<file path="src/rtl/rd_port_arbiter_pkg.sv">
// Shared definitions for the per-source read-port arbiter: default sizing,
// source lock state encoding and a width helper.
package rd_port_arbiter_pkg;

    localparam int PORT_NUB_TOTAL = 4;
    localparam int PKG_DATA_WIDTH = 16;

    typedef enum logic {
        SRC_FREE   = 1'b0,
        SRC_LOCKED = 1'b1
    } src_state_e;

    // Index width that stays at least one bit wide for single-entry sets.
    function automatic int idx_width(input int n);
        return (n > 1) ? $clog2(n) : 1;
    endfunction

endpackage

</file>
<file path="src/rtl/rd_port_arbiter_rr_arbiter.sv">
// Combinational round-robin picker: first asserted request at or after ptr,
// searching cyclically. Works for any N, not only powers of two.
module rr_arbiter #(
    parameter int N     = 4,
    parameter int IDX_W = 2
) (
    input  logic [N-1:0]     req,
    input  logic [IDX_W-1:0] ptr,
    output logic [N-1:0]     gnt_oh,
    output logic [IDX_W-1:0] gnt_idx
);

    int               c;
    logic [IDX_W-1:0] cidx;
    logic             found;

    always_comb begin
        gnt_oh  = '0;
        gnt_idx = '0;
        found   = 1'b0;
        c       = 0;
        cidx    = '0;
        for (int i = 0; i < N; i++) begin
            c = int'(ptr) + i;
            if (c >= N) begin
                c = c - N;
            end
            cidx = c[IDX_W-1:0];
            if (!found && req[cidx]) begin
                found         = 1'b1;
                gnt_oh[cidx]  = 1'b1;
                gnt_idx       = cidx;
            end
        end
    end

endmodule

</file>
<file path="src/rtl/rd_port_arbiter.sv">
// Shares each source cache read port among the output modules: per-source
// round-robin lock with watchdog, read-enable steering and data return mux.
module rd_port_arbiter
    import rd_port_arbiter_pkg::*;
#(
    parameter int REQ_NUB    = 4,
    parameter int SRC_NUB    = PORT_NUB_TOTAL,
    parameter int DATA_WIDTH = PKG_DATA_WIDTH,
    parameter int TIMEOUT    = 1024,
    parameter int WIDTH_SEL  = $clog2(SRC_NUB)
) (
    input  logic                          internal_clk,
    input  logic                          rst_n,
    input  logic [REQ_NUB-1:0]            req_en,
    input  logic [REQ_NUB*WIDTH_SEL-1:0]  req_sel,
    input  logic [REQ_NUB-1:0]            req_rd,
    input  logic [REQ_NUB-1:0]            req_done,
    output logic [REQ_NUB-1:0]            gnt,
    output logic [REQ_NUB*DATA_WIDTH-1:0] rd_data,
    output logic [REQ_NUB-1:0]            rd_vld,
    output logic [SRC_NUB-1:0]            src_rd_en,
    input  logic [SRC_NUB*DATA_WIDTH-1:0] src_data,
    output logic                          timeout_err,
    output logic [SRC_NUB-1:0]            src_locked
);

    localparam int IDX_W = idx_width(REQ_NUB);
    localparam int WD_W  = idx_width(TIMEOUT);

    logic [WIDTH_SEL-1:0]     sel_a [REQ_NUB];
    logic [SRC_NUB-1:0]       locked_vec;
    logic [SRC_NUB*IDX_W-1:0] owner_flat;
    logic [SRC_NUB-1:0]       to_hit;
    logic [WIDTH_SEL-1:0]     rd_sel_d [REQ_NUB];

    always_comb begin
        for (int r = 0; r < REQ_NUB; r++) begin
            sel_a[r] = req_sel[r*WIDTH_SEL +: WIDTH_SEL];
        end
    end

    // Grants are derived purely from registered lock state, so they never
    // depend combinationally on this cycle's requests.
    always_comb begin
        gnt = '0;
        for (int s = 0; s < SRC_NUB; s++) begin
            for (int r = 0; r < REQ_NUB; r++) begin
                if (locked_vec[s] && (owner_flat[s*IDX_W +: IDX_W] == IDX_W'(r))) begin
                    gnt[r] = 1'b1;
                end
            end
        end
    end

    generate
        for (genvar s = 0; s < SRC_NUB; s++) begin : g_src
            src_state_e       state_q, state_d;
            logic [IDX_W-1:0] owner_q, owner_d;
            logic [IDX_W-1:0] ptr_q, ptr_d;
            logic [WD_W-1:0]  wd_q, wd_d;
            logic [REQ_NUB-1:0] cand, win_oh;
            logic [IDX_W-1:0] win_idx;
            logic             release_c, hit_c, rd_en_c;

            always_comb begin
                cand = '0;
                for (int r = 0; r < REQ_NUB; r++) begin
                    cand[r] = req_en[r] && (sel_a[r] == WIDTH_SEL'(s)) && !gnt[r];
                end
            end

            rr_arbiter #(
                .N     (REQ_NUB),
                .IDX_W (IDX_W)
            ) u_rr (
                .req     (cand),
                .ptr     (ptr_q),
                .gnt_oh  (win_oh),
                .gnt_idx (win_idx)
            );

            always_ff @(posedge internal_clk or negedge rst_n) begin
                if (!rst_n) begin
                    state_q <= SRC_FREE;
                    owner_q <= '0;
                    ptr_q   <= '0;
                    wd_q    <= '0;
                end else begin
                    state_q <= state_d;
                    owner_q <= owner_d;
                    ptr_q   <= ptr_d;
                    wd_q    <= wd_d;
                end
            end

            always_comb begin
                state_d   = state_q;
                owner_d   = owner_q;
                ptr_d     = ptr_q;
                wd_d      = wd_q;
                hit_c     = 1'b0;
                release_c = 1'b0;
                rd_en_c   = 1'b0;
                case (state_q)
                    SRC_FREE: begin
                        if (|win_oh) begin
                            state_d = SRC_LOCKED;
                            owner_d = win_idx;
                            ptr_d   = (win_idx == IDX_W'(REQ_NUB - 1)) ? '0 : win_idx + 1'b1;
                            wd_d    = '0;
                        end
                    end
                    SRC_LOCKED: begin
                        rd_en_c   = req_rd[owner_q] && req_en[owner_q];
                        hit_c     = (wd_q == WD_W'(TIMEOUT - 1));
                        release_c = req_done[owner_q] || !req_en[owner_q] ||
                                    (sel_a[owner_q] != WIDTH_SEL'(s)) || hit_c;
                        // The watchdog holds its last value once the lock is dropped.
                        wd_d      = release_c ? wd_q : wd_q + 1'b1;
                        if (release_c) begin
                            state_d = SRC_FREE;
                        end
                    end
                    default: state_d = SRC_FREE;
                endcase
            end

            assign locked_vec[s]                  = (state_q == SRC_LOCKED);
            assign owner_flat[s*IDX_W +: IDX_W]   = owner_q;
            assign to_hit[s]                      = hit_c;
            assign src_rd_en[s]                   = rd_en_c;
        end
    endgenerate

    assign timeout_err = |to_hit;
    assign src_locked  = locked_vec;

    always_ff @(posedge internal_clk or negedge rst_n) begin
        if (!rst_n) begin
            rd_vld <= '0;
            for (int r = 0; r < REQ_NUB; r++) begin
                rd_sel_d[r] <= '0;
            end
        end else begin
            rd_vld <= gnt & req_rd;
            for (int r = 0; r < REQ_NUB; r++) begin
                rd_sel_d[r] <= sel_a[r];
            end
        end
    end

    // Data is zeroed when not valid so idle requesters see a clean bus.
    always_comb begin
        rd_data = '0;
        for (int r = 0; r < REQ_NUB; r++) begin
            if (rd_vld[r]) begin
                rd_data[r*DATA_WIDTH +: DATA_WIDTH] = src_data[rd_sel_d[r]*DATA_WIDTH +: DATA_WIDTH];
            end
        end
    end

endmodule
</file>
<file path="config.mk">
export PLATFORM = ihp-sg13g2
export DESIGN_NAME = rd_port_arbiter
export DESIGN_NICKNAME = d
export VERILOG_FILES = /design/src/rtl/rd_port_arbiter_pkg.sv /design/src/rtl/rd_port_arbiter_rr_arbiter.sv /design/src/rtl/rd_port_arbiter.sv
export SDC_FILE = /design/constraint.sdc
export NUM_CORES = 1
export LEC_CHECK = 0
export CORE_AREA = 25 25 228 231
export DETAILED_ROUTE_END_ITERATION = 7
export DIE_AREA = 0 0 253 256
export DONT_BUFFER_PORTS = 1
export GPL_TIMING_DRIVEN = 0
export HOLD_SLACK_MARGIN = 0.05
export SYNTH_ARGS = -nofsm -noshare
export SYNTH_HDL_FRONTEND = slang
export SYNTH_SLANG_ARGS = --single-unit
</file>
<file path="constraint.sdc">
create_clock -name internal_clk -period 4.1 [get_ports internal_clk]
set_input_delay 0.41 -clock internal_clk [delete_from_list [all_inputs] [get_ports internal_clk]]
set_output_delay 0.41 -clock internal_clk [all_outputs]
set_load 0.01 [all_outputs]
</file>
==> metrics, run 1 <==
multiplexer share of the synthesized area=25.9%; Post-CTS Setup Repair Bufs=0; fmax=431 MHz; Worst slew margin=83.0%; DR pass1 iterations=4; Yosys reg bits=72; Reg-to-Reg End=g_src[0].wd_q[3]$_DFFE_PN0P_; total congestion overflow=0; Peak VDD IR=0.00298 V; placed cell count=772; first-pass GRT wire length=45800 um; CTS root buf=buf_8; Worst EP arrival=2.49 ns; startpoint class of the critical path=flop; Top Ports=167; area leader, netlist=dfrbpq_1; XOR/XNOR Fraction of Synth Area=0.119%; CTS tree=built; Post-CTS Resized=0; pin slew with the least headroom to its limit=0.426 ns; initial antenna violation count=2; post-route minimum period=2.32 ns; largest family of logic cells by synthesized area=simple AND/OR/NAND/NOR gates; Post-synth top flop=dfrbpq_1; Final Cell Area=13200 um2; # rows=54; PD cells=265 nW/um2; core area=41300 um2; Hold Crit Start=req_sel[1]; R2R cell count=14; Post-layout nets=877; via count=5827; Final HPWL DP=25500 um; Clock Tree Buf Depth=2; Netlist cell types=37; Critical Path RT=4.27 ns; max-fanout violation count=1; Setup Skew=0.00958 ns; CTS Hold Buffers Added=0; flop-to-flop setup slack=1.78 ns; Clock transition at path regs=0.03 ns; die height=256 um; cts bufs inserted=17; Post-Syn Instances=738; crit end category=flop; CTS sink cnt=72; post-synthesis sequential area ratio=29.0%; number of tap instances=0; min-delay worst type=in2reg; Setup CP Type=reg2reg; Synth Warn #=1; overall power=3510 uW; maxcap violations=0; static leakage=1.83 uW; TNS Setup=0 ns; total track usage=6.36%; worst hold margin=0.136 ns; Layout area overhead=8.54%; DR vias/cell=7.31; syn_nets=824; CTS HTree Levels=4; initial core utilization=29.4%; placer congestion estimate=0.638; Antenna Violating Nets Remaining=0; die area=64800 um2; compound-cell area share of the yosys netlist=8.39%; largest cells by area after synthesis=dfrbpq_1 (29%), mux4_1 (24%), and2_1 (5.5%); syn_area_per_cell=16.5 um2; Non-Filler Instances=797; final hold vios=0; status=complete, but fails checks; Setup Viol. Count Final=0; final count of pins violating max slew=0; Hold Path End=rd_sel_d[7]$_DFF_PN0_; most common cell after layout, fill and taps aside=buf_1; Worst-Skew Late Latency=0.30 ns; placed inst area=12400 um2; largest net degree at the start of global routing=73; DRT iter0 DRCs=386; PortBufs=0; most frequent cells in the layout=buf_1 (87), mux4_1 (78), and2_1 (74); DR DRC count=0; Synth Cell Area=12200 um2; ant diodes=0; post-synthesis simple-gate area fraction=26.4%; critical path fanouts, max=8; Synth top area share=29.0%; drt total wl=31600 um; share of post-route cells with drive strength above 1=8.16%; number of global-route vias before repair=5705; worst reg2reg startpoint=g_src[1].state_q$_DFF_PN0_; Hold Path Cell Cnt=0; period utilization=56.6%; die width=253 um; unrepaired setup endpoints after global routing=false; failing checks=fanout limit; Routed WL per cell=39.7 um
[metrics by stage]
step | utilization (%) | setup slack [ns]
4_1_cts | 32.0 | 1.78
2_1_floorplan | - | 2.39
6_report | 32.0 | 1.78
3_3_place_gp | 29.4 | 2.13
3_5_place_dp | 30.0 | 1.79
5_1_grt | 32.0 | 1.56
[cells in the mapped netlist, types with 8 or more instances]
cell and count:
mux4_1 78, and2_1 74, dfrbpq_1 72, nand2_1 56, buf_1 53, o21ai_1 49
inv_1 47, nand3_1 39, nor2_1 31, a21oi_1 28, nand4_1 27, nor3_1 20
nand3b_1 19, nor2b_1 14, buf_8 13, nand2b_1 13, a22oi_1 12, and4_1 12
buf_2 11, mux2_1 10, buf_4 8
[critical path: stages, from the launching register on]
cell and delay, ns:
dfrbpq_1 0.25, buf_8 0.11, buf_1 0.15, nor2b_1 0.11, a22oi_1 0.16, buf_8 0.12
buf_1 0.14, nand4_1 0.35, nand4_1 0.20, a21oi_1 0.10, buf_2 0.10, buf_1 0.14
nor3_1 0.11, a21oi_1 0.06, o21ai_1 0.09
[flip-flops by register name, indices dropped and copies added, names as in the netlist]
name	flops
g_src.owner_q	8
g_src.ptr_q	8
g_src.state_q	4
g_src.wd_q	40
rd_sel_d	8
rd_vld	4
[logic make-up after synthesis]
| family | after synthesis |
|---|---|
| and+or+nand+nor | 337 |
| buffers and inverters | 137 |
| AOI/OAI and AO/OA | 103 |
| muxes | 88 |
| DFF | 72 |
| xor gates and xnor gates | 1 |
[worst max-delay path by stage]
stage                                     startpoint                            to  slack (ns)  depth (start not counted)
final                     g_src[1].state_q$_DFF_PN0_  g_src[0].wd_q[3]$_DFFE_PN0P_        1.78                         14
after global routing      g_src[1].state_q$_DFF_PN0_  g_src[1].wd_q[7]$_DFFE_PN0P_        1.56                         15
after CTS                 g_src[1].state_q$_DFF_PN0_  g_src[1].wd_q[1]$_DFFE_PN0P_        1.78                         15
after detailed placement  g_src[3].state_q$_DFF_PN0_  g_src[1].wd_q[1]$_DFFE_PN0P_        1.79                         15
after global placement                     req_en[2]  g_src[2].wd_q[6]$_DFFE_PN0P_        2.13                         10
after floorplan                           req_sel[0]  g_src[3].wd_q[3]$_DFFE_PN0P_        2.39                         10
[power by group]
group	internal (uW)	switching (uW)	total, uW
clock	589	247	838
combinational	647	691	1340
sequential	1220	106	1330
[routing by layer]
metal	wire length [um]	global-route usage, %	up-vias
Metal5	62	0	-
Metal4	1060	0.0333	8
Metal3	14300	10.2	160
Metal2	16200	15.9	2735
Metal1	-	-	2924
[cell type report]
class	count	area [um2]
flip-flops and latches	72	3530
inverters	51	288
multi-input cells	529	7400
fillers	2705	28100
clock inverters	8	43.5
repair buffers	34	247
clock buffers	17	749
plain buffers	86	953
Note: power is estimated with default switching activity, not from simulation.
==> run 2, diff against run 1 <==
--- a/config.mk
+++ b/config.mk
@@ -5,9 +5,10 @@
 export SDC_FILE = /design/constraint.sdc
 export NUM_CORES = 1
 export LEC_CHECK = 0
-export CORE_AREA = 25 25 228 231
+export ABC_AREA = 1
+export CORE_AREA = 25 25 242 245
 export DETAILED_ROUTE_END_ITERATION = 7
-export DIE_AREA = 0 0 253 256
+export DIE_AREA = 0 0 267 270
 export DONT_BUFFER_PORTS = 1
 export GPL_TIMING_DRIVEN = 0
 export HOLD_SLACK_MARGIN = 0.05
==> constraint.sdc (replaced) <==
create_clock -name internal_clk -period 2.4 [get_ports internal_clk]
set_input_delay 0.24 -clock internal_clk [delete_from_list [all_inputs] [get_ports internal_clk]]
set_output_delay 0.24 -clock internal_clk [all_outputs]
set_load 0.01 [all_outputs]
==> run 2 against run 1 <==
  * The flow still finishes with violations (fanout limit)
  * Total power grew 120%
  * Non-clock buffer count grew 66
  * Sequential cell count is the same
  * Count of clock-buffer cells in the layout is the same
  * Critical path type unchanged
  * Highest routed layer unchanged
==> metrics, run 2 <==
Crit-path slowest cell=dfrbpq_1; DR vias/cell=6.83; failing checks=fanout limit; total track usage=7.81%; Multi-input gate area=8470 um2; count leader, synth=a21oi_1; Synth Cell Area=13900 um2; Setup Viol. Count Final=0; largest net degree at the start of global routing=73; Final Cell Area=15500 um2; TNS Setup=0 ns; die height=270 um; Layout area overhead=11.4%; Filler cells=3177; CP Buf/Inv Count=6; Peak VDD IR=0.0104 V; top cells by count, synth=a21oi_1 (211), nand2_1 (175), o21ai_1 (160); area leader, netlist=dfrbpq_1; placer congestion estimate=0.655; Worst EP arrival=2.42 ns; DR DRC count=0; Metal4 usage=0.363%; final hold vios=0; crit end category=flop; critical path fanouts, max=8; critical-path cell list=buf_8, buf_2, nand3_1, nand2_1, nor2_2, nand2_2, nor3_2, nand2_1, nand2_1, inv_1, nand2b_2, nor2b_2, inv_2, nand2_2, nor2b_2, nor2_2, nand2_2, nand2_2, nand2_2, buf_8, buf_2, nand2_2, nand2_2; post-synthesis sequential area ratio=25.3%; CTS HTree Levels=4; Yosys reg bits=72; core area=46600 um2; Final HPWL DP=36000 um; Routed WL per cell=32.8 um; Antenna Violating Nets Remaining=0; pin slew with the least headroom to its limit=0.421 ns; Metal2 Use GR=18.3%; Worst slew margin=83.2%; die width=267 um; fmax=447 MHz; Netlist cell types=32; overall power=7860 uW; startpoint class of the critical path=flop; number of global-route vias before repair=8463; CTS sink cnt=72; cts bufs inserted=17; Post-layout nets=1444; via count=9318; most frequent cells in the layout=a21oi_1 (211), nand2_1 (175), o21ai_1 (160); die area=72100 um2; Setup Skew=0.0154 ns; Clock Tree Buf Depth=2; initial antenna violation count=1; GRT Max-Usage Layer=Metal2; FF+latch area=3530 um2; Critical Path RT=2.58 ns; Post-Syn Instances=1250; Non-Filler Instances=1364; CTS root buf=buf_8; Synth Warn #=1; share of post-route cells with drive strength above 1=14.8%; Worst-Skew Late Latency=0.30 ns; number of tap instances=0; first-pass GRT wire length=64100 um; maxcap violations=0; max FFs per register=40; Top Ports=167; placed inst area=14300 um2; syn_area_per_cell=11.1 um2; PortBufs=0; CTS tree=built; largest cells by area after synthesis=dfrbpq_1 (25%), a21oi_1 (14%), o21ai_1 (10%); min-delay worst type=in2async; CP top delay family=simple AND/OR/NAND/NOR gates; drt total wl=44700 um; static leakage=2.02 uW; initial core utilization=29.9%; max-fanout violation count=2; total congestion overflow=0; Post-synth top flop=dfrbpq_1; Synth top area share=25.3%; period utilization=93.2%; Critical Path Most Common Cell=nand2_2; Reg with most FFs=g_src.wd_q; post-route minimum period=2.24 ns; syn_nets=1336; # rows=57; worst hold margin=0.0548 ns; ant diodes=0; PD cells=507 nW/um2; most common cell after layout, fill and taps aside=a21oi_1; final count of pins violating max slew=0; Setup CP Type=reg2reg; DRT iter0 DRCs=1007; grt Metal3 use=13.0%; Slowest Stage Delay on Critical Path=0.19 ns; placed cell count=1306; status=complete, but fails checks; Clock transition at path regs=0.03 ns; DR pass1 iterations=5
[run 2: cell types whose count changed in the layout (fill, tap and decap cells not counted), sizes merged, moves of 21 or more]
cell | previous run | this run
nor3 | 24 | 45
nor2 | 32 | 103
buf | 137 | 191
and2 | 75 | 3
mux4 | 78 | 0
nand3 | 39 | 87
inv | 59 | 147
a21oi | 29 | 211
nand2 | 56 | 264
o21ai | 49 | 160
[run 2: path summary, 6_finish.rpt]
kind	startpoint	endpoint	slack, ns	cells past startpoint
worst max-delay path	g_src[0].state_q$_DFF_PN0_	g_src[0].wd_q[1]$_DFFE_PN0P_	0.16	23
worst min-delay path	rst_n	g_src[0].owner_q[1]$_DFFE_PN0P_	0.05	0
worst max register to register	g_src[0].state_q$_DFF_PN0_	g_src[0].wd_q[1]$_DFFE_PN0P_	0.16	23
worst min register to register	g_src[1].wd_q[2]$_DFFE_PN0P_	g_src[1].wd_q[2]$_DFFE_PN0P_	0.31	2
max in group asynchronous	rst_n	g_src[0].wd_q[1]$_DFFE_PN0P_	1.57	1
min in group internal_clk	req_rd[3]	rd_vld[3]$_DFF_PN0_	0.07	1
[run 2: through the flow]
| step | utilization (%) | setup WS (ns) |
|---|---|---|
| floorplan | - | 0.703 |
| global placement | 29.9 | 0.412 |
| detailed placement | 30.7 | 0.00436 |
| CTS | 32.8 | 0.0254 |
| global route | 33.3 | -0.0191 |
| finish | 33.3 | 0.162 |
[run 2: cell type report]
cell class,instances,share of cell area (%)
plain buffers,97,7.39
clock buffers,17,4.83
clock inverters,8,0.281
inverters,139,5.12
multi-input cells,942,54.6
flip-flops and latches,72,22.7
repair buffers,89,5.04
[run 2: cells by family (layout without fill, tap and decap cells)]
| group | Yosys count | after routing | share of synthesized area [%] |
|---|---|---|---|
| xor gates and xnor gates | 1 | 1 | 0.104 |
| DFF | 72 | 72 | 25.3 |
| AOI/OAI and AO/OA | 398 | 398 | 26.4 |
| buffers and inverters | 236 | 350 | 13.9 |
| and+or+nand+nor | 543 | 543 | 34.3 |
[run 2: power breakdown]
part	total (uW)	internal (uW)	switching, uW
clock	1440	1010	434
combinational	4280	1590	2680
sequential	2140	2020	121
total	7860	4620	3240
[run 2: per-layer routing]
layer | part of all wire (%) | routed length (um) | vias to the layer above
Metal2 | 45 | 20100 | 4231
Metal1 | - | - | 4435
Metal4 | 7.2 | 3240 | 57
Metal5 | 1.5 | 690 | -
Metal3 | 46 | 20700 | 595
[run 2: repair_timing]
item | 4_1_cts | 5_1_grt
setup buffers | 0 | 21
setup endpoints to repair | 5 | 42
pin swaps | 0 | 10
gates cloned | 0 | 0
gates resized for setup | 1 | 12
hold buffers | 11 | 1
hold endpoints to repair | 11 | 15
==> run 3, diff against run 2 <==
--- a/config.mk
+++ b/config.mk
@@ -6,12 +6,14 @@
 export NUM_CORES = 1
 export LEC_CHECK = 0
 export ABC_AREA = 1
-export CORE_AREA = 25 25 242 245
+export CORE_AREA = 25 25 245 248
 export DETAILED_ROUTE_END_ITERATION = 7
-export DIE_AREA = 0 0 267 270
+export DIE_AREA = 0 0 270 273
 export DONT_BUFFER_PORTS = 1
 export GPL_TIMING_DRIVEN = 0
 export HOLD_SLACK_MARGIN = 0.05
+export RECOVER_POWER = 50
 export SYNTH_ARGS = -nofsm -noshare
 export SYNTH_HDL_FRONTEND = slang
+export SYNTH_HIERARCHICAL = 1
 export SYNTH_SLANG_ARGS = --single-unit
==> constraint.sdc (replaced) <==
create_clock -name internal_clk -period 2.75 [get_ports internal_clk]
set_input_delay 0.275 -clock internal_clk [delete_from_list [all_inputs] [get_ports internal_clk]]
set_output_delay 0.275 -clock internal_clk [all_outputs]
set_load 0.01 [all_outputs]
==> run 3 against run 2 <==
  * Total power fell by 10%
  * Routed wire length fell by 0.42%
  * First-iteration DRC count fell by 15%
  * Synthesized cell count rose by 3.4%
  * The run still ends with fanout limit unresolved
  * Area after synthesis rose by 3.0%
  * Sequential share of layout area fell by 0.70 points
==> metrics, run 3 <==
status=complete, but fails checks; failing checks=fanout limit; Synth Cell Area=14400 um2; Post-Syn Instances=1293; Setup Viol. Count Final=0; cts bufs inserted=17; Layout area overhead=11.6%; total track usage=7.83%; first-pass GRT wire length=65900 um; DR pass1 iterations=5; pin slew with the least headroom to its limit=0.305 ns; Post-synth top flop=dfrbpq_1; most common cell after layout, fill and taps aside=a21oi_1; DRT iter0 DRCs=852; post-layout util=33.3%; syn_area_per_cell=11.1 um2; PD cells=440 nW/um2; CP startpoint=g_src[3].owner_q[0]$_DFFE_PN0P_; Netlist cell types=32; number of global-route vias before repair=8950; min-delay worst type=in2reg; fmax=398 MHz; max FFs per register=40; Yosys reg bits=72; placer congestion estimate=0.627; die area=73700 um2; largest cells by area after synthesis=dfrbpq_1 (25%), a21oi_1 (15%), o21ai_1 (9.5%); Post-layout nets=1477; top cells by count, synth=a21oi_1 (230), o21ai_1 (151), nand2_1 (142); Top Ports=167; drt total wl=44600 um; startpoint class of the critical path=flop; CTS tree=built; # rows=58; final hold vios=0; DR DRC count=0; Clock Tree Buf Depth=2; Worst-Skew Late Latency=0.30 ns; maxcap violations=0; Final HPWL DP=35800 um; post-synthesis sequential area ratio=24.6%; most frequent cells in the layout=a21oi_1 (230), o21ai_1 (151), inv_1 (139), nand2_1 (139), buf_1 (120); Clock transition at path regs=0.03 ns; area leader, netlist=dfrbpq_1; CTS root buf=buf_8; unrepaired setup endpoints after global routing=true; die height=273 um; Synth Warn #=7; Synth top area share=24.6%; via count=9609; Worst EP arrival=2.70 ns; Peak VDD IR=0.0201 V; initial antenna violation count=1; largest net degree at the start of global routing=73; static leakage=2.06 uW; Reg with most FFs=g_src.wd_q; crit end category=flop; worst hold margin=0.0897 ns; Critical Path RT=2.93 ns; Worst slew margin=87.8%; CTS sink cnt=72; Routed WL per cell=31.9 um; Hold Crit Start=req_rd[1]; Setup Skew=0.00766 ns; worst reg2reg startpoint=g_src[3].owner_q[0]$_DFFE_PN0P_; share of post-route cells with drive strength above 1=16.2%; total congestion overflow=0; core area=48100 um2; Setup CP Type=reg2reg; syn_nets=1379; initial core utilization=29.8%; PortBufs=0; critical path fanouts, max=8; post-route minimum period=2.52 ns; number of tap instances=0; Antenna Violating Nets Remaining=0; period utilization=91.5%; DR vias/cell=6.87; final count of pins violating max slew=0; CTS HTree Levels=4; die width=270 um; max-fanout violation count=1; count leader, synth=a21oi_1
run 3: changes by cell type after synthesis, sizes merged, moves of 10 or more:
cell / delta
a21oi: +23
nor3: +15
buf: -11
nand2: -10
run 3: timing repair:
action | 4_1_cts | 5_1_grt
hold endpoints to repair | 8 | 0
pin swaps | 0 | 3
setup buffers | 3 | 2
setup endpoints to repair | 56 | 58
hold buffers | 8 | 0
resized for setup | 14 | 32
run 3: worst max-delay path, cell delays in order, from the launching register on:
cell and delay (ns):
dfrbpq_1 0.17, buf_1 0.10, inv_1 0.08, nor2_1 0.10
a22oi_1 0.11, and3_2 0.17, nand2_2 0.10, nor3_2 0.15
buf_1 0.10, nand2_1 0.05, nand2_1 0.07, nand2_2 0.07
nand2_2 0.09, inv_4 0.05, nand2_2 0.04, nand2_2 0.05
nand2_1 0.04, nand2_1 0.08, nor4_2 0.15, nand2b_1 0.10
buf_2 0.13, nand2_2 0.09, buf_8 0.10, buf_2 0.14
nand2_2 0.05, nand2_2 0.04
run 3: worst paths after layout:
path / slack, ns / end / cells past startpoint
worst max-delay path: 0.23 / g_src[1].wd_q[1]$_DFFE_PN0P_ / 25
worst min-delay path: 0.09 / rd_vld[1]$_DFF_PN0_ / 1
worst max register to register: 0.23 / g_src[1].wd_q[1]$_DFFE_PN0P_ / 25
worst min register to register: 0.31 / g_src[2].ptr_q[1]$_DFFE_PN0P_ / 2
max in group asynchronous: 2.60 / rd_vld[1]$_DFF_PN0_ / 0
min in group asynchronous: 0.10 / g_src[0].wd_q[5]$_DFFE_PN0P_ / 0
run 3: kinds of logic (layout without fill, tap and decap cells):
| group | after synthesis | count (layout) | synth area share [%] |
|---|---|---|---|
| flops | 72 | 72 | 24.6 |
| xor+xnor | 8 | 8 | 0.809 |
| compound gates | 417 | 417 | 27.0 |
| simple gates | 568 | 568 | 35.2 |
| buf+inv | 228 | 332 | 12.4 |
| other cells | 0 | 2 | 0 |
run 3: where the power goes:
part	switching, uW	internal [uW]
registers	149	1780
clock network	371	878
logic	2410	1460
total	2930	4120
run 3: per-stage QoR:
step	cell area [um2]	instances	TNS [ns]	power [uW]	worst slack (ns)
after floorplan	14400	1293	0	4560	0.545
after global placement	14400	1293	-1.94	5340	-0.115
after detailed placement	14800	1360	-11.22	5530	-0.305
after CTS	15800	1396	0	6890	0.0120
after global routing	16000	1399	-0.0281	7510	-0.0146
final	16000	1399	0	7040	0.234
run 3: per-layer routing:
metal	vias to the layer above	GRT usage (%)	part of all wire (%)	wire length, um
Metal5	-	0.238	1.4	632
Metal4	60	0.562	7.8	3480
Metal3	516	11.9	43	19400
Metal2	4451	19.4	47	21100
Metal1	4582	-	-	-
run 3: area by class of cell:
class                   instances  area (um2)
fillers                      3315       32100
inverters                     142         818
multi-input cells             993        9170
diodes                          2        10.9
flip-flops and latches         72        3530
clock buffers                  17         749
repair buffers                 80         717
clock inverters                 8        43.5
plain buffers                  85         976
